This design was run with a modified .lib file in place of the original IHP SG13G2 PDK's. Gate delays, capacitances and power were changed (see the excerpt below), so these are not the results of the original IHP SG13G2. The PDK's .lef, .gds and wire RC files are unchanged.

**config.mk**
```make
export PLATFORM = ihp-sg13g2
export DESIGN_NAME = spi_pwm_master
export DESIGN_NICKNAME = d
export VERILOG_FILES = /design/src/rtl/spi_pwm_master.sv
export SDC_FILE = /design/constraint.sdc
export NUM_CORES = 1
export LEC_CHECK = 0
export ABC_AREA = 1
export BUFFER_PORTS_ARGS = -buffer_cell sg13g2_buf_4
export CAP_MARGIN = 20
export CORE_ASPECT_RATIO = 1.5
export CORE_MARGIN = 22
export CORE_UTILIZATION = 44
export CTS_CLUSTER_DIAMETER = 80
export CTS_CLUSTER_SIZE = 5
export DETAILED_ROUTE_END_ITERATION = 16
export HOLD_SLACK_MARGIN = 0.15
export LIB_FILES = /design/modified/sg13g2_stdcell_typ_1p20V_25C.lib
export SYNTH_ARGS = -nofsm -noshare
export SYNTH_HDL_FRONTEND = slang
export SYNTH_SLANG_ARGS = --single-unit
```
**constraint.sdc**
```tcl
create_clock -name CLK -period 1.35 [get_ports CLK]
set_input_delay 0.0675 -clock CLK [delete_from_list [all_inputs] [get_ports CLK]]
set_output_delay 0.0675 -clock CLK [all_outputs]
set_load 0.02 [all_outputs]
```
**src/rtl/spi_pwm_master.sv**
```systemverilog
// SPI mode-0 initiator for the PWM IO expander.
// Sends {Address, DataIn} MSB first and returns the MISO byte seen during DataIn.
module spi_pwm_master #(
    parameter int ClkDiv = 4
) (
    input  logic       CLK,
    input  logic       _RST,
    input  logic       Start,
    input  logic [7:0] Address,
    input  logic [7:0] DataIn,
    output logic       Busy,
    output logic       Done,
    output logic [7:0] RXData,
    output logic       _CS,
    output logic       SCLK,
    output logic       MOSI,
    input  logic       MISO
);

    localparam int CW = (ClkDiv > 1) ? $clog2(ClkDiv) : 1;
    localparam logic [CW-1:0] CntMax = CW'(ClkDiv - 1);

    localparam logic [2:0] IDLE  = 3'd0;
    localparam logic [2:0] SETUP = 3'd1;
    localparam logic [2:0] SHIFT = 3'd2;
    localparam logic [2:0] HOLD  = 3'd3;
    localparam logic [2:0] GAP   = 3'd4;

    logic [2:0]    state_q, state_d;
    logic [CW-1:0] cnt_q, cnt_d;
    logic [4:0]    bit_q, bit_d;
    logic [14:0]   tx_q, tx_d;
    logic [7:0]    rx_q, rx_d;
    logic [7:0]    rxdata_q, rxdata_d;
    logic          cs_q, cs_d;
    logic          sclk_q, sclk_d;
    logic          mosi_q, mosi_d;
    logic          busy_q, busy_d;
    logic          done_q, done_d;
    logic          tick;

    assign tick = (cnt_q == CntMax);

    always_comb begin
        state_d  = state_q;
        cnt_d    = tick ? '0 : cnt_q + 1'b1;
        bit_d    = bit_q;
        tx_d     = tx_q;
        rx_d     = rx_q;
        rxdata_d = rxdata_q;
        cs_d     = cs_q;
        sclk_d   = sclk_q;
        mosi_d   = mosi_q;
        busy_d   = busy_q;
        done_d   = 1'b0;
        unique case (state_q)
            IDLE: begin
                cnt_d = '0;
                if (Start) begin
                    state_d = SETUP;
                    cs_d    = 1'b0;
                    busy_d  = 1'b1;
                    mosi_d  = Address[7];
                    tx_d    = {Address[6:0], DataIn};
                    bit_d   = '0;
                end
            end
            SETUP: begin
                if (tick) begin
                    state_d = SHIFT;
                    sclk_d  = 1'b1;
                    rx_d    = {rx_q[6:0], MISO};
                end
            end
            SHIFT: begin
                if (tick) begin
                    if (sclk_q) begin
                        sclk_d = 1'b0;
                        bit_d  = bit_q + 5'd1;
                        if (bit_q != 5'd15) begin
                            mosi_d = tx_q[14];
                            tx_d   = {tx_q[13:0], 1'b0};
                        end
                    // the 16th period still owns its low phase before HOLD
                    end else if (bit_q == 5'd16) begin
                        state_d = HOLD;
                    end else begin
                        sclk_d = 1'b1;
                        rx_d   = {rx_q[6:0], MISO};
                    end
                end
            end
            HOLD: begin
                if (tick) begin
                    state_d = GAP;
                    cs_d    = 1'b1;
                    mosi_d  = 1'b0;
                end
            end
            GAP: begin
                if (tick) begin
                    state_d  = IDLE;
                    done_d   = 1'b1;
                    busy_d   = 1'b0;
                    rxdata_d = rx_q;
                end
            end
            default: begin
                state_d = IDLE;
            end
        endcase
    end

    // rx_q keeps only the newest 8 MISO bits, which are the data-byte bits
    always_ff @(posedge CLK) begin
        if (!_RST) begin
            state_q  <= IDLE;
            cnt_q    <= '0;
            bit_q    <= '0;
            tx_q     <= '0;
            rx_q     <= '0;
            rxdata_q <= '0;
            cs_q     <= 1'b1;
            sclk_q   <= 1'b0;
            mosi_q   <= 1'b0;
            busy_q   <= 1'b0;
            done_q   <= 1'b0;
        end else begin
            state_q  <= state_d;
            cnt_q    <= cnt_d;
            bit_q    <= bit_d;
            tx_q     <= tx_d;
            rx_q     <= rx_d;
            rxdata_q <= rxdata_d;
            cs_q     <= cs_d;
            sclk_q   <= sclk_d;
            mosi_q   <= mosi_d;
            busy_q   <= busy_d;
            done_q   <= done_d;
        end
    end

    assign _CS    = cs_q;
    assign SCLK   = sclk_q;
    assign MOSI   = mosi_q;
    assign Busy   = busy_q;
    assign Done   = done_q;
    assign RXData = rxdata_q;

endmodule

```
**ihp-sg13g2_excerpts/config.mk**
```make
# Excerpt of ihp-sg13g2/config.mk
# The design's config.mk overrides what is set with ?=.
export DONT_USE_CELLS += \
sg13g2_lgcp_1 \
sg13g2_sighold \
sg13g2_slgcp_1 \
sg13g2_dfrbp_2
export IO_PLACER_V ?= Metal2
export IO_PLACER_H ?= Metal3
export MIN_ROUTING_LAYER    ?= Metal2
export MAX_ROUTING_LAYER    ?= Metal5
```
**ihp-sg13g2_excerpts/tech.lef**
```lef
# Excerpt of ihp-sg13g2/lef/sg13g2_tech.lef
LAYER Metal2
  TYPE ROUTING ;
  DIRECTION VERTICAL ;
  PITCH 0.48 ;
  WIDTH 0.20 ;
END Metal2
LAYER Metal3
  TYPE ROUTING ;
  DIRECTION HORIZONTAL ;
  PITCH 0.42 ;
  WIDTH 0.20 ;
END Metal3
LAYER Metal4
  TYPE ROUTING ;
  DIRECTION VERTICAL ;
  PITCH 0.48 ;
  WIDTH 0.20 ;
END Metal4
LAYER Metal5
  TYPE ROUTING ;
  DIRECTION HORIZONTAL ;
  PITCH 0.42 ;
  WIDTH 0.20 ;
END Metal5
# Excerpt of ihp-sg13g2/lef/sg13g2_stdcell.lef
SITE CoreSite
  CLASS CORE ;
  SIZE 0.48 BY 3.78 ;
END CoreSite
```
**ihp-sg13g2_excerpts/setRC.tcl**
```tcl
# Excerpt of ihp-sg13g2/setRC.tcl
# Resistance in kohm and capacitance in pF, per um of wire. Final timing uses extracted values instead.
set_layer_rc -layer Metal2 -resistance 2.53519E-03 -capacitance 1.69121E-04
set_layer_rc -layer Metal3 -resistance 1.54329E-03 -capacitance 1.82832E-04
set_layer_rc -layer Metal4 -resistance 6.31424E-04 -capacitance 1.66454E-04
set_layer_rc -layer Metal5 -resistance 6.84051E-04 -capacitance 8.57431E-05
set_wire_rc -signal -resistance 2.07259E-03 -capacitance 1.73072E-04
set_wire_rc -clock -resistance 2.48603E-03 -capacitance 1.44812E-04
```
**ihp-sg13g2_excerpts/modified/cells.lib**
```liberty
/* Modified .lib (not the original IHP SG13G2 values) */
/* Excerpt of the modified library that the flow read. Cells: for some kinds of gate, the type with
   the most instances after synthesis (run 1). Some cells of the worst setup path after layout (run
   1) are included. Delay tables are given for some arcs of that path, cut to the rows and columns
   near its slews and loads. Where several tables fit an arc's edges, the slowest sets its delay;
   tables that set no delay on this path are left out. Further tables are examples, with their first
   few index points only. Everything else is left out. */
/* /design/modified/sg13g2_stdcell_typ_1p20V_25C.lib (modified) */
library (sg13g2_stdcell_typ_1p20V_25C) {
  delay_model : table_lookup;
  capacitive_load_unit (1,pf);
  leakage_power_unit : "1pW";
  time_unit : "1ns";
  voltage_unit : "1V";
  nom_voltage : 1.2;
  power_lut_template (POWER_7x7ds1) {
    variable_1 : input_transition_time;
    variable_2 : total_output_net_capacitance;
  }
  lu_table_template (TIMING_DELAY_7x7ds1) {
    variable_1 : input_net_transition;
    variable_2 : total_output_net_capacitance;
  }
  power_lut_template (passive_POWER_7x1ds1) {
    variable_1 : input_transition_time;
  }
  cell (sg13g2_a21oi_1) {
    area : 9.072;
    cell_leakage_power : 85.8578;
    pin (Y) {
      direction : "output";
      function : "!((A1*A2)+B1)";
      timing () {
        related_pin : "B1";
        timing_sense : negative_unate;
        timing_type : combinational;
        when : "(A1 * !A2)";
        cell_fall (TIMING_DELAY_7x7ds1) {
          index_1 ("0.0186, 0.0966");
          index_2 ("0.001, 0.0234");
          values ( \
            "0.0215933, 0.0721225", \
            "0.042727, 0.116907" \
          );
        }
      }
      internal_power () {
        related_pin : "B1";
        rise_power (POWER_7x7ds1) {
          index_1 ("0.0186, 0.0966, 0.174");
          index_2 ("0.001, 0.0234");
          values ( \
            "0.00341741, 0.00409925", \
            "0.00332683, 0.00372002", \
            "0.0035615, 0.00360336" \
          );
        }
      }
    }
    pin (A1) {
      direction : "input";
      capacitance : 0.002381;
      rise_capacitance : 0.00235888;
      fall_capacitance : 0.00240312;
    }
    pin (A2) {
      direction : "input";
      capacitance : 0.0024091;
      rise_capacitance : 0.0024457;
      fall_capacitance : 0.0023725;
    }
    pin (B1) {
      direction : "input";
      capacitance : 0.00227385;
      rise_capacitance : 0.00232955;
      fall_capacitance : 0.00221815;
    }
  }
  cell (sg13g2_buf_1) {
    area : 7.2576;
    cell_leakage_power : 79.4282;
    pin (X) {
      direction : "output";
      function : "A";
      timing () {
        related_pin : "A";
        timing_sense : positive_unate;
        timing_type : combinational;
        cell_rise (TIMING_DELAY_7x7ds1) {
          index_1 ("0.0186, 0.0966");
          index_2 ("0.001, 0.0234");
          values ( \
            "0.054671, 0.126847", \
            "0.0912717, 0.164151" \
          );
        }
      }
    }
    pin (A) {
      direction : "input";
      capacitance : 0.00153911;
      rise_capacitance : 0.00155906;
      fall_capacitance : 0.00151915;
    }
  }
  cell (sg13g2_dfrbpq_1) {
    area : 48.9888;
    cell_leakage_power : 311.415;
    pin (Q) {
      direction : "output";
      function : "IQ";
    }
    pin (CLK) {
      direction : "input";
      capacitance : 0.00202187;
      rise_capacitance : 0.00216763;
      fall_capacitance : 0.00185181;
      internal_power () {
        rise_power (passive_POWER_7x1ds1) {
          index_1 ("0.0186, 0.0966");
          values ( \
            "0.0161283, 0.0155643" \
          );
        }
      }
    }
    pin (D) {
      direction : "input";
      capacitance : 0.00103632;
      rise_capacitance : 0.00102896;
      fall_capacitance : 0.0010437;
    }
    pin (RESET_B) {
      direction : "input";
      capacitance : 0.00371326;
      rise_capacitance : 0.00372051;
      fall_capacitance : 0.00370722;
    }
    ff (IQ,IQN) {
      clear : "RESET_B'";
      clocked_on : "CLK";
      next_state : "D";
    }
  }
  cell (sg13g2_dfrbpq_2) {
    area : 50.8032;
    pin (Q) {
      direction : "output";
      function : "IQ";
      timing () {
        related_pin : "CLK";
        timing_sense : non_unate;
        timing_type : rising_edge;
        cell_fall (TIMING_DELAY_7x7ds1) {
          index_1 ("0.0186, 0.0966");
          index_2 ("0.001, 0.0468");
          values ( \
            "0.223507, 0.307086", \
            "0.27386, 0.357343" \
          );
        }
      }
    }
    pin (CLK) {
      direction : "input";
      capacitance : 0.00202871;
      rise_capacitance : 0.00217472;
      fall_capacitance : 0.00185837;
    }
    pin (D) {
      direction : "input";
      capacitance : 0.00103899;
      rise_capacitance : 0.00103173;
      fall_capacitance : 0.00104627;
    }
    pin (RESET_B) {
      direction : "input";
      capacitance : 0.00374543;
      rise_capacitance : 0.00375299;
      fall_capacitance : 0.00373913;
    }
    ff (IQ,IQN) {
      clear : "RESET_B'";
      clocked_on : "CLK";
      next_state : "D";
    }
  }
  cell (sg13g2_inv_1) {
    area : 5.4432;
    cell_leakage_power : 56.0728;
    pin (Y) {
      direction : "output";
      function : "!(A)";
      timing () {
        related_pin : "A";
        timing_sense : negative_unate;
        timing_type : combinational;
        cell_rise (TIMING_DELAY_7x7ds1) {
          index_1 ("0.0186, 0.0966");
          index_2 ("0.001, 0.0234");
          values ( \
            "0.0178913, 0.0738603", \
            "0.0346551, 0.11082" \
          );
        }
      }
    }
    pin (A) {
      direction : "input";
      capacitance : 0.0028101;
      rise_capacitance : 0.00286082;
      fall_capacitance : 0.0027594;
    }
  }
  cell (sg13g2_nand2_1) {
    area : 7.2576;
    cell_leakage_power : 47.1224;
    pin (Y) {
      direction : "output";
      function : "!(A*B)";
    }
    pin (A) {
      direction : "input";
      capacitance : 0.00259734;
      rise_capacitance : 0.00263488;
      fall_capacitance : 0.0025598;
    }
    pin (B) {
      direction : "input";
      capacitance : 0.00268031;
      rise_capacitance : 0.00278643;
      fall_capacitance : 0.00257418;
    }
  }
  cell (sg13g2_nand2_2) {
    area : 10.8864;
    pin (Y) {
      direction : "output";
      function : "!(A*B)";
      timing () {
        related_pin : "A";
        timing_sense : negative_unate;
        timing_type : combinational;
        cell_fall (TIMING_DELAY_7x7ds1) {
          index_1 ("0.0186, 0.0966");
          index_2 ("0.001, 0.0468, 0.078");
          values ( \
            "0.0366419, 0.169603, 0.25738", \
            "0.0642367, 0.224248, 0.313092" \
          );
        }
      }
    }
    pin (A) {
      direction : "input";
      capacitance : 0.00503246;
      rise_capacitance : 0.0051158;
      fall_capacitance : 0.00494913;
    }
    pin (B) {
      direction : "input";
      capacitance : 0.00514182;
      rise_capacitance : 0.00535708;
      fall_capacitance : 0.00492655;
    }
  }
  cell (sg13g2_nor2_1) {
    area : 7.2576;
    cell_leakage_power : 87.0697;
    pin (Y) {
      direction : "output";
      function : "!(A+B)";
      timing () {
        related_pin : "B";
        timing_sense : negative_unate;
        timing_type : combinational;
        cell_rise (TIMING_DELAY_7x7ds1) {
          index_1 ("0.0186, 0.0966");
          index_2 ("0.001, 0.0234, 0.039");
          values ( \
            "0.034026, 0.161169, 0.247658", \
            "0.0559856, 0.19506, 0.281646" \
          );
        }
      }
    }
    pin (A) {
      direction : "input";
      capacitance : 0.00206766;
      rise_capacitance : 0.00204828;
      fall_capacitance : 0.00208704;
    }
    pin (B) {
      direction : "input";
      capacitance : 0.00198496;
      rise_capacitance : 0.00203508;
      fall_capacitance : 0.00193483;
    }
  }
  cell (sg13g2_o21ai_1) {
    area : 9.072;
    cell_leakage_power : 134.238;
    pin (Y) {
      direction : "output";
      function : "!((A1+A2)*B1)";
      timing () {
        related_pin : "A1";
        timing_sense : negative_unate;
        timing_type : combinational;
        cell_rise (TIMING_DELAY_7x7ds1) {
          index_1 ("0.0186, 0.0966");
          index_2 ("0.001, 0.0234, 0.039");
          values ( \
            "0.0568153, 0.190083, 0.281336", \
            "0.0810461, 0.217627, 0.309121" \
          );
        }
      }
      internal_power () {
        related_pin : "B1";
        rise_power (POWER_7x7ds1) {
          index_1 ("0.0186, 0.0966, 0.174");
          index_2 ("0.001, 0.0234, 0.039");
          values ( \
            "0.00148448, 0.00193465, 0.00192797", \
            "0.00135005, 0.00172776, 0.00176192", \
            "0.00148002, 0.00160096, 0.00172048" \
          );
        }
      }
    }
    pin (A1) {
      direction : "input";
      capacitance : 0.00256238;
      rise_capacitance : 0.00263278;
      fall_capacitance : 0.00249198;
    }
    pin (A2) {
      direction : "input";
      capacitance : 0.00253886;
      rise_capacitance : 0.00268093;
      fall_capacitance : 0.00239678;
    }
    pin (B1) {
      direction : "input";
      capacitance : 0.00243932;
      rise_capacitance : 0.00250771;
      fall_capacitance : 0.00237093;
    }
  }
  cell (sg13g2_tiehi) {
    area : 7.2576;
    cell_leakage_power : 41.8076;
    pin (L_HI) {
      direction : "output";
      function : "1";
    }
  }
}
```
(results with the modified .lib)
==> Word level (Yosys, flattened, before mapping) <==
Cells that the tools add are included.
{ "op_classes": {"addsub": 2, "mux": 38, "bitwise_logic": 1, "div": 0, "eq_ne": 17, "multipliers": 0, "n_shift": 0, "n_lt_le_gt_ge": 0, "n_reduce_logical": 17} }
{ "ops": {"columns": ["op", "count"], "rows": [
  ["15-bit 2-to-1 mux", 4],
  ["8-bit 2-to-1 mux", 4],
  ["15-bit one-hot mux with 2 select lines", 1],
  ["3-bit 2-to-1 mux", 7],
  ["2-bit != test, second input constant", 10],
  ["8-bit one-hot mux with 2 select lines", 1],
  ["5-bit 2-to-1 mux", 3],
  ["3-bit one-hot mux with 5 select lines", 1],
  ["1-bit 2-to-1 mux", 12],
  ["5-bit one-hot mux with 2 select lines", 1],
  ["5-bit AND reduction", 2],
  ["3-bit AND reduction", 3],
  ["2-bit nonzero test", 4],
  ["7-bit AND reduction", 1],
  ["3-bit by 2-bit equality test with 1-bit output, second input constant", 2],
  ["1-bit one-hot mux with 2 select lines", 3],
  ["6-bit AND reduction", 1],
  ["5-bit by 1-bit adder with 5-bit output, second input constant", 1],
  ["5-bit equality test, second input constant", 1],
  ["5-bit by 4-bit != test with 1-bit output, second input constant", 1],
  ["2-bit AND reduction", 2],
  ["4-bit AND reduction", 1],
  ["3-bit by 1-bit equality test with 1-bit output, second input constant", 1],
  ["3-bit equality test, second input constant", 1],
  ["other kinds (7)", 7]
]} }
{ "totals": {"inputBits": 20, "mem_bits_rw": 0, "n_memories": 0, "latch_bits": 0, "elab_cells": 86, "ff_bits": 46, "romBits": 0} }

==> Depth between registers and ports, before layout <==
Gate-level depths: netlist (run 1).
{ "depth": {"word_depth": 5, "mapped_depth": 11, "depth_no_buf": 10} }

==> Worst setup path before layout (run 1) <==
OpenSTA, ideal clock, no wires.
{ "synth_timing": {"path_type": "register to register", "start": "reg state_q[0]", "end": "reg tx_q[0]", "required_time_ps": 1188, "path_slack_ps": 334, "period_less_slack_ps": 1016, "arrival_ps": 854, "path_stages_with_launch": 11, "path_cell_list": "dfrbpq_1 -> nor2_2 -> inv_1 -> nor2_2 -> buf_8 -> a21oi_2 -> nor2_2 -> buf_8 -> inv_1 -> a22oi_1 -> nor2_1"} }
{ "synth_between": {"elab_chain_len": 3, "word_cells_on_any_way": 9} }
{ "synth_lines": {"columns": ["element", "line", "rtl"], "rows": [
  ["start: declaration", "29", "logic [2:0] state_q, state_d;"],
  ["start signal: assignment", "129", "state_q <= state_d;"],
  ["3-bit by 2-bit equality test with 1-bit output or 3-bit logical NOT (tied branches)", "56", "unique case (state_q)"],
  ["2-bit != test (no source line) or 2-bit nonzero test (tied branches)", null, null],
  ["5-bit AND reduction (no source line)", null, null],
  ["end signal: assignment", "132", "tx_q <= tx_d;"],
  ["end: declaration", "32", "logic [14:0] tx_q, tx_d;"]
]} }
Several ways; a longest one is shown, not always the timed one.
A chain may end at the register's enable or synchronous reset.

==> Final worst setup path (run 1) <==
{ "layout_timing": {"start": "reg state_q[2]", "end": "reg busy_q (netlist: Busy)"} }
{ "layout_between": {"elab_chain_len": 3, "word_cells_on_any_way": 7} }
{ "layout_lines": {"columns": ["element", "line", "rtl"], "rows": [
  ["3-bit equality test or 3-bit logical NOT (tied branches)", "56", null],
  ["2-bit != test (no source line) or 2-bit nonzero test (tied branches)", null, null],
  ["3-bit AND reduction (no source line)", null, null],
  ["end signal: assignment", "138", "busy_q <= busy_d;"],
  ["end: declaration", "38", "logic busy_q, busy_d;"]
]} }
Several ways; a longest one is shown, not always the timed one.

==> Cells and area after synthesis (run 1), for the excerpt's cell types <==
{ "synth_cells_by_type": {"columns": ["lib_cell", "count", "total_area_um2"], "rows": [
  ["dfrbpq_1", 46, 2253.5],
  ["a21oi_1", 46, 417.3],
  ["o21ai_1", 39, 353.8],
  ["nor2_1", 35, 254.0],
  ["inv_1", 29, 157.9],
  ["buf_1", 8, 58.1],
  ["nand2_1", 6, 43.5],
  ["nand2_2", 3, 32.7],
  ["tiehi", 1, 7.3],
  ["types not in the excerpt (11)", 56, 584.2],
  ["all cells", 269, 4162.2]
]} }

==> Cell delays on the worst setup path of the routed design (run 1) <==
Extracted parasitics: loads include the wires, and delays are computed at the effective capacitance, not at the whole load.
{ "layout_path_start": {"path_type": "register to register", "launch_clk_at_ns": 0.2420} }
{ "layout_path_arcs": {"columns": ["lib_cell", "pins", "edge_in_out", "wire_delay_in_ns", "input_transition_ns", "load_cap_pF", "arc_delay_ns"], "rows": [
  ["dfrbpq_2", "CLK -> Q", "rise -> fall", 0.0000, 0.0461, 0.0193, 0.2746],
  ["nor2_2", "A -> Y", "fall -> rise", 0.0001, 0.0565, 0.0197, 0.1051],
  ["nand2_2", "A -> Y", "rise -> fall", 0.0002, 0.0965, 0.0114, 0.1004],
  ["nor2_2", "B -> Y", "fall -> rise", 0.0000, 0.0746, 0.0085, 0.0689],
  ["buf_1", "A -> X", "rise -> rise", 0.0000, 0.0575, 0.0097, 0.1010],
  ["a21oi_1", "B1 -> Y", "rise -> fall", 0.0001, 0.0536, 0.0029, 0.0363],
  ["nor2_1", "B -> Y", "fall -> rise", 0.0000, 0.0427, 0.0035, 0.0552],
  ["dlygate4sd3_1", "A -> X", "rise -> rise", 0.0000, 0.0484, 0.0047, 0.4107]
]} }
{ "layout_path_end": {"arrival_ns": 1.3948, "required_time_ns": 1.4304, "path_slack_ns": 0.0356} }

(results with the modified .lib)
==> flow_summary.yaml, run 1 <==
timing:
  drv_fanout: 0
  finClkSkew_ns: 0.00584
  post-route-period-util_pct: 97.4
  finalSetupViolations: 0
  fmax_mhz: 761
  hold_viol: 0
  slew-limit-headroom_pct: 93.5
  drv_slew: 0
  period_minus_slack_ns: 1.31
  worst-slew-pin-transition_ns: 0.163
  fin_setup_tns_ns: 0
  rsz0062_at_grt: "yes"
finish:
  finish.utilization_pct: 59.6
  final_cell_mix: "46 x tiehi, 46 x a21oi_1, 43 x dfrbpq_1"
  drive_above_1_share_pct: 16.2
  antenna_cells: 0
  fin_nets: 416
  area_delta_synth_final_pct: 33.0
critical_path:
  path_cells: "nor2_2, nand2_2, nor2_2, buf_1, a21oi_1, nor2_1, dlygate4sd3_1"
  path_max_fanout: 5
  path_delay_family: "buffers and inverters"
  regToRegSetupSlack_ns: 0.04
  end_kind: "flip-flop"
  crit_required_ns: 1.43
  worst_path_most_repeated_cell: "nor2_2"
  max_stage_delay_ns: 0.41
  crit_arrival_ns: 1.39
  setup.worst_path.start_class: "flip-flop"
  path_class: "flip-flop to flip-flop"
  slowest_stage: "dlygate4sd3_1"
  cp_num_buf_inv: 2
hold_path:
  min_path_type: "flip-flop to flip-flop"
synthesis:
  ys_types: 20
  netlist_instances: 269
  syn_avg_cell_area_sq_um: 15.5
  yosysSeqAreaShare_pct: 54.1
  synth_top_area_cell: "dfrbpq_1"
  synthDominantCellAreaShare_pct: 54.1
  synth_seq_cells: 46
  syn_area_sq_mm: 0.00416
  synthTopCellsByArea: "dfrbpq_1 54%, a21oi_1 10%, o21ai_1 8.5%"
  synth_warnings: 1
clock_network:
  root_buffer: "buf_4"
  clock_path_buffers: 2
  clock_sinks: 46
  clock_latency_ns: 0.24
  cts_max_level: 3
  clk_pin_slew_ns: 0.05
  numCtsBuffers: 9
  cts_tree: "done"
global_routing:
  antenna_found_initial: 0
  grt_usage_pct: 5.21
  grt_pass1_wl_um: 11700
  grt_overflow: 0
  grt_pass1_vias: 1998
  grt_max_degree: 9
power_and_ir_drop:
  seqPwrFrac_pct: 69.0
  report.power.total_mw: 4.74
  intPower_mw: 3.94
  pwr-share-clk_pct: 11.7
  power.density_mw_per_mm2: 857
  combinationalPowerShare_pct: 19.2
  ir_drop_mv: 6.38
  leakagePower_nw: 189
  p_switching_mw: 0.802
  swShare_pct: 16.9
routing:
  drtIter0Drc: 113
  detail-route-antenna-nets: 0
  wl_metal3_um: 2640
  firstDrtPassIters: 4
  routed_via_density: 5.07
  metal2_length_um: 4290
  top_layer_used: "Metal4"
  wire_per_inst_um: 17.7
  via_count: 2009
  drcViolationCount: 0
  metal4_length_um: 81
  postRouteWirelength_um: 7010
die:
  die_area_sq_mm: 0.0201
  start_util_pct: 44.8
  core-area_sq_mm: 0.00928
  die_height_um: 163
  num_tap_cells: 0
  die_w_um: 123
  io_pins: 33
  fp-row-count: 31
placed_design:
  io_buffers: 32
  dp_hpwl_um: 5310
  routabilityCongestion: 0.493
run:
  max-cap-violations: 0
outcome:
  status: "finished clean"
## final timing paths
check	start	end	cells past startpoint
max	state_q[2]	Busy	7
min	cnt_q[0]	cnt_q[0]	1
max reg2reg	state_q[2]	Busy	7
min reg2reg	cnt_q[0]	cnt_q[0]	1
## worst register-to-register path: cells and delay by family, from the launching register on
| kind | cells | stage delay [ns] |
|---|---|---|
| flip-flops | 1 | 0.27 |
| buffers and inverters | 2 | 0.51 |
| AND/OR/NAND/NOR | 4 | 0.34 |
| AO/OA/AOI/OAI | 1 | 0.04 |
## area by class of cell
| type | count | area (sq um) |
|---|---|---|
| fillers | 526 | 3750 |
| inverters | 30 | 165 |
| tie cells | 46 | 334 |
| flip-flops and latches | 46 | 2260 |
| repair buffers | 84 | 1040 |
| clock buffers | 11 | 149 |
| multi-input cells | 179 | 1590 |
## flip-flops by register name (all words and copies together), names as in the netlist
| name | count |
|---|---|
| RXData | 8 |
| MOSI | 1 |
| state_q | 3 |
| cnt_q | 2 |
| rx_q | 8 |
| Done | 1 |
| tx_q | 15 |
| Busy | 1 |
| SCLK | 1 |
| _CS | 1 |
| bit_q | 5 |
## cells in the mapped netlist
cell / count
nor2_1: 35
inv_2: 1
nor3_1: 21
nor3_2: 1
a21oi_2: 2
nand3b_1: 1
nor2b_1: 16
inv_1: 29
buf_1: 8
nor2_2: 6
a21oi_1: 46
tiehi: 1
nand2_2: 3
nand2_1: 6
buf_2: 2
nand3_1: 2
o21ai_1: 39
buf_8: 3
a22oi_1: 1
dfrbpq_1: 46
## metrics by stage
step / cell area (sq um) / hold WS [ns] / setup WS, ns / cells
6_report: 5530 / 0.329 / 0.0356 / 396
5_1_grt: 5530 / 0.353 / -0.0417 / 396
4_1_cts: 5460 / 0.339 / 0.00402 / 388
3_5_place_dp: 4980 / 0.282 / 0.0965 / 357
3_3_place_gp: 4980 / 0.284 / 0.114 / 357
2_1_floorplan: 4490 / 0.196 / 0.334 / 314
## repair_timing
| action | 4_1_cts | 5_1_grt |
|---|---|---|
| hold endpoints to repair | 29 | 0 |
| resized for setup | 0 | 8 |
| setup buffers | 0 | 8 |
| hold buffers | 20 | 0 |
| endpoints found under the setup margin | 0 | 15 |
## per-layer routing
layer / up-vias / track usage (%)
Metal1: 1142 / -
Metal3: 24 / 6.89
Metal4: 0 / 0
Metal5: - / 0
Metal2: 843 / 15.2
## kinds of logic after synthesis
kind of cell / synth area share (%)
buf+inv: 7.50
simple gates: 18.7
other cells: 0.174
flops: 54.1
compound gates: 19.5
## power groups by stage
stage | Combinational (mW) | Sequential (mW) | Clock (mW)
after floorplan | 0.606 | 3.29 | 0
after CTS | 0.862 | 3.26 | 0.576
after global routing | 1.04 | 3.29 | 0.631
after detailed placement | 0.810 | 3.30 | 0
final | 0.912 | 3.27 | 0.556
after global placement | 0.802 | 3.29 | 0
(Power assumes the default switching activity.)
==> run 2: changes to the inputs <==
==> constraint.sdc (replaced) <==
create_clock -name CLK -period 1.35 [get_ports CLK]
set_input_delay 0.135 -clock CLK [delete_from_list [all_inputs] [get_ports CLK]]
set_output_delay 0.135 -clock CLK [all_outputs]
set_load 0.02 [all_outputs]
(results with the modified .lib)
==> run 2 against run 1 <==
Wire length rose by 0.98%. Global-route usage up 0.13 points. Flip-flop and latch count did not move.
==> flow_summary.yaml, run 2 (same netlist as run 1, synthesis figures left out) <==
outcome:
  status: "finished clean"
global_routing:
  grt_pass1_wl_um: 11800
  antenna_found_initial: 0
  grt_overflow: 0
  grt_usage_pct: 5.34
  grt_pass1_vias: 1940
  grt_max_degree: 9
finish:
  antenna_cells: 0
  drive_above_1_share_pct: 16.6
  top_register: "tx_q"
  post_layout_nonfiller_instances: 385
  nFillCells: 528
  multiInputGateArea_sq_mm: 0.00159
  final_cell_mix: "46 x tiehi, 46 x a21oi_1, 43 x dfrbpq_1"
  area_delta_synth_final_pct: 30.3
  regArea_sq_mm: 0.00226
  final_cell_area_sq_mm: 0.00542
  largest_reg_flops: 15
  fin_nets: 405
  finish.utilization_pct: 58.4
die:
  start_util_pct: 44.8
  die_height_um: 163
  fp-row-count: 31
  die_area_sq_mm: 0.0201
  num_tap_cells: 0
  io_pins: 33
  core-area_sq_mm: 0.00928
  die_w_um: 123
hold_path:
  min_path_type: "input port to flip-flop"
critical_path:
  crit_start: "state_q[0]"
  timing.rr.start: "state_q[0]"
  regToRegSetupSlack_ns: 0.14
  end_kind: "flip-flop"
  path_max_fanout: 7
  setup.worst_path.start_class: "flip-flop"
  crit_required_ns: 1.43
  path_class: "flip-flop to flip-flop"
  crit_arrival_ns: 1.29
  rr_worst_depth: 8
  setup.worst_path.end: "tx_q[14]"
  regToRegEndpoint: "tx_q[14]"
run:
  max-cap-violations: 0
routing:
  via_count: 1952
  postRouteWirelength_um: 7080
  drtIter0Drc: 129
  firstDrtPassIters: 4
  detail-route-antenna-nets: 0
  routed_via_density: 5.07
  wire_per_inst_um: 18.4
  drcViolationCount: 0
placed_design:
  dp.cells: 357
  routabilityCongestion: 0.497
  dp_slack_ns: 0.103
  io_buffers: 32
  dp_hpwl_um: 5480
  postPlaceCellArea_sq_mm: 0.00499
timing:
  rsz0062_at_grt: "no"
  post-route-period-util_pct: 89.3
  whs_ns: 0.161
  fin_setup_tns_ns: 0
  worst-slew-pin-transition_ns: 0.169
  hold_viol: 0
  finClkSkew_ns: 0.00772
  slew-limit-headroom_pct: 93.2
  period_minus_slack_ns: 1.21
  fmax_mhz: 829
  drv_fanout: 0
  drv_slew: 0
  layout_setup_ws_ns: 0.144
  finalSetupViolations: 0
clock_network:
  clock_path_buffers: 2
  post-cts-setup-buffers: 0
  clock_sinks: 46
  clock_latency_ns: 0.25
  clk_pin_slew_ns: 0.05
  numCtsBuffers: 9
  root_buffer: "buf_4"
  cts_max_level: 3
  cts_tree: "done"
power_and_ir_drop:
  ir_drop_mv: 13.4
  p_switching_mw: 0.794
  leakagePower_nw: 193
  swShare_pct: 16.9
  seqPwrFrac_pct: 69.8
  intPower_mw: 3.89
  combinationalPowerShare_pct: 18.3
  pwr-share-clk_pct: 11.9
  power.density_mw_per_mm2: 865
  report.power.total_mw: 4.69
-- run 2: cell types whose count changed in the layout (fill, tap and decap cells not counted) --
cell	previous run	this run
buf_1	27	19
buf_2	6	7
buf_4	42	41
dlygate4sd3_1	20	17
-- run 2: power by group through the flow --
stage	Sequential [mW]	Clock, mW	Combinational (mW)
after floorplan	3.29	0	0.606
after global routing	3.29	0.627	0.993
after global placement	3.30	0	0.796
after CTS	3.26	0.579	0.849
final	3.27	0.557	0.857
after detailed placement	3.30	0	0.814
-- run 2: repair_timing --
action	in CTS	in global routing
hold endpoints to repair	19	1
gates resized for setup	0	5
endpoints found under the setup margin	0	6
hold buffers	16	1
-- run 2: metal layers --
layer	vias up	wire, um	global-route usage, %
Metal5	-	0	0
Metal4	0	103	0
Metal3	27	2580	6.70
Metal2	812	4400	16.0
Metal1	1113	-	-
-- run 2: layout make-up --
cell class / instances / share of cell area, %
Timing Repair Buffer: 73 / 17.1
Inverter: 30 / 3.05
Clock buffer: 11 / 2.74
Tie cell: 46 / 6.16
Multi-Input combinational cell: 179 / 29.3
Sequential cell: 46 / 41.7
-- run 2: worst min path at each step --
stage / startpoint / to / slack (ns) / depth (start not counted)
2_1_floorplan: DataIn[0] / tx_q[0] / 0.26 / 2
3_3_place_gp: cnt_q[0] / cnt_q[0] / 0.31 / 1
3_5_place_dp: cnt_q[0] / cnt_q[0] / 0.32 / 1
4_1_cts: DataIn[2] / tx_q[2] / 0.15 / 4
5_1_grt: Address[2] / tx_q[10] / 0.16 / 4
6_report: Address[2] / tx_q[10] / 0.16 / 4
-- run 2: worst max-delay path, cell delays in order, from the launching register on --
cell and delay, ns:
dfrbpq_2 0.28, nor2_2 0.11, nand2_2 0.10, nor2_2 0.10
a21oi_2 0.06, nor2_2 0.10, buf_1 0.17, o21ai_1 0.07
a21oi_1 0.06
==> run 3: changes to the inputs <==
- CTS_BUF_LIST: unset -> sg13g2_buf_16
- GPL_TIMING_DRIVEN: unset -> 0
(results with the modified .lib)
==> run 3 against run 2 <==
First-iteration DRC count is 3.9% lower. Critical path type unchanged. Utilization is 1.5 points higher. Critical path depth stayed put. Register-to-register slack worse by 0.02 ns.
==> flow_summary.yaml, run 3 (same netlist as run 1, synthesis figures left out) <==
routing:
  via_count: 2011
  postRouteWirelength_um: 7710
  drcViolationCount: 0
  firstDrtPassIters: 4
  wire_per_inst_um: 20.5
  drtIter0Drc: 124
  detail-route-antenna-nets: 0
  routed_via_density: 5.35
power_and_ir_drop:
  pwr-share-clk_pct: 25.3
  p_switching_mw: 0.910
  swShare_pct: 16.0
  ir_drop_mv: 8.58
  report.power.total_mw: 5.70
  combinationalPowerShare_pct: 16.9
  power.density_mw_per_mm2: 1020
  seqPwrFrac_pct: 57.7
  intPower_mw: 4.79
  leakagePower_nw: 188
hold_path:
  hold_end: "tx_q[0]"
  hold_start: "DataIn[0]"
  hold_depth: 3
  min_path_type: "input port to flip-flop"
clock_network:
  clock_latency_ns: 0.16
  clk_pin_slew_ns: 0.02
  cts_max_level: 3
  root_buffer: "buf_16"
  numCtsBuffers: 9
  clock_path_buffers: 2
  cts_tree: "done"
  clock_sinks: 46
finish:
  fin_nets: 396
  drive_above_1_share_pct: 19.4
  final_common_cell: "tiehi"
  final_cell_mix: "46 x tiehi, 45 x a21oi_1, 43 x dfrbpq_1"
  top_register: "tx_q"
  antenna_cells: 0
  final_cell_area_sq_mm: 0.00556
  area_delta_synth_final_pct: 33.6
  largest_reg_flops: 15
run:
  max-cap-violations: 0
critical_path:
  crit_arrival_ns: 1.22
  crit_required_ns: 1.35
  regToRegSetupSlack_ns: 0.13
  regToRegEndpoint: "Busy"
  rr_worst_depth: 8
  path_class: "flip-flop to flip-flop"
  path_max_fanout: 8
  timing.rr.start: "state_q[2]"
  end_kind: "flip-flop"
  setup.worst_path.start_class: "flip-flop"
die:
  start_util_pct: 44.8
  core-area_sq_mm: 0.00928
  io_pins: 33
  fp-row-count: 31
  num_tap_cells: 0
  die_height_um: 163
  die_area_sq_mm: 0.0201
  die_w_um: 123
timing:
  hold_viol: 0
  drv_slew: 0
  rsz0062_at_grt: "no"
  finalSetupViolations: 0
  layout_setup_ws_ns: 0.126
  fmax_mhz: 817
  worst-slew-pin-transition_ns: 0.181
  slew-limit-headroom_pct: 92.8
  post-route-period-util_pct: 90.7
  period_minus_slack_ns: 1.22
  drv_fanout: 0
  finClkSkew_ns: 0.00537
placed_design:
  postPlaceCellArea_sq_mm: 0.00505
  dp_slack_ns: -0.0136
  routabilityCongestion: 0.487
  io_buffers: 31
  dp_hpwl_um: 6320
global_routing:
  grt_pass1_wl_um: 12200
  grt_max_degree: 9
  grt_pass1_vias: 1933
  antenna_found_initial: 0
  grt_overflow: 0
  grt_usage_pct: 5.51
outcome:
  status: "finished clean"
run 3: routing by layer:
metal | wire, um | track usage (%) | share of wire, % | up-vias
Metal1 | - | - | - | 1100
Metal3 | 2790 | 6.93 | 36 | 42
Metal2 | 4520 | 16.4 | 59 | 869
Metal5 | 0 | 0 | 0 | -
Metal4 | 404 | 0.0719 | 5.2 | 0
run 3: what timing repair did:
item / 4_1_cts / 5_1_grt
hold buffers: 0 / 0
pin swaps: 0 / 3
setup endpoints to repair: 21 / 31
resized for setup: 5 / 14
setup buffers: 0 / 5
run 3: critical path: stages, from the launching register on:
cell and delay, ns:
dfrbpq_2 0.26, inv_1 0.04, nor3_1 0.15, nand2_2 0.11, buf_2 0.13, buf_1 0.12
buf_2 0.14, a21oi_1 0.07, nor2_1 0.03
run 3: through the flow:
stage          utilization (%)  TNS, ns  cells  hold WS, ns
2_1_floorplan                -        0    314        0.263
3_3_place_gp              53.2        0    345        0.311
3_5_place_dp              54.4  -0.0832    360        0.317
4_1_cts                   59.0        0    371        0.171
5_1_grt                   59.9        0    376        0.184
6_report                  59.9        0    376        0.184
run 3: final cells by class:
cell class / instances / area [sq um]
clock buffer: 9 / 408
fill: 546 / 3720
multi-input combinational: 179 / 1610
inverter: 30 / 165
sequential: 46 / 2260
tie: 46 / 334
clock inverter: 2 / 10.9
timing repair buffer: 51 / 631
buffer: 13 / 147
run 3: how the worst max path moves through the flow:
| stage | start | end | slack (ns) |
|---|---|---|---|
| 6_report | state_q[2] | Busy | 0.13 |
| 5_1_grt | state_q[2] | Busy | 0.002 |
| 4_1_cts | state_q[0] | tx_q[12] | 0.005 |
| 3_5_place_dp | state_q[0] | rx_q[1] | -0.01 |
| 3_3_place_gp | state_q[2] | Busy | 0.17 |
| 2_1_floorplan | state_q[0] | tx_q[0] | 0.33 |
run 3: power by group through the flow:
stage | Clock (mW) | Sequential [mW] | Combinational [mW]
global route | 1.51 | 3.31 | 1.10
detailed placement | 0 | 3.30 | 0.912
finish | 1.44 | 3.29 | 0.965
global placement | 0 | 3.29 | 0.859
CTS | 1.47 | 3.28 | 0.926
floorplan | 0 | 3.29 | 0.606
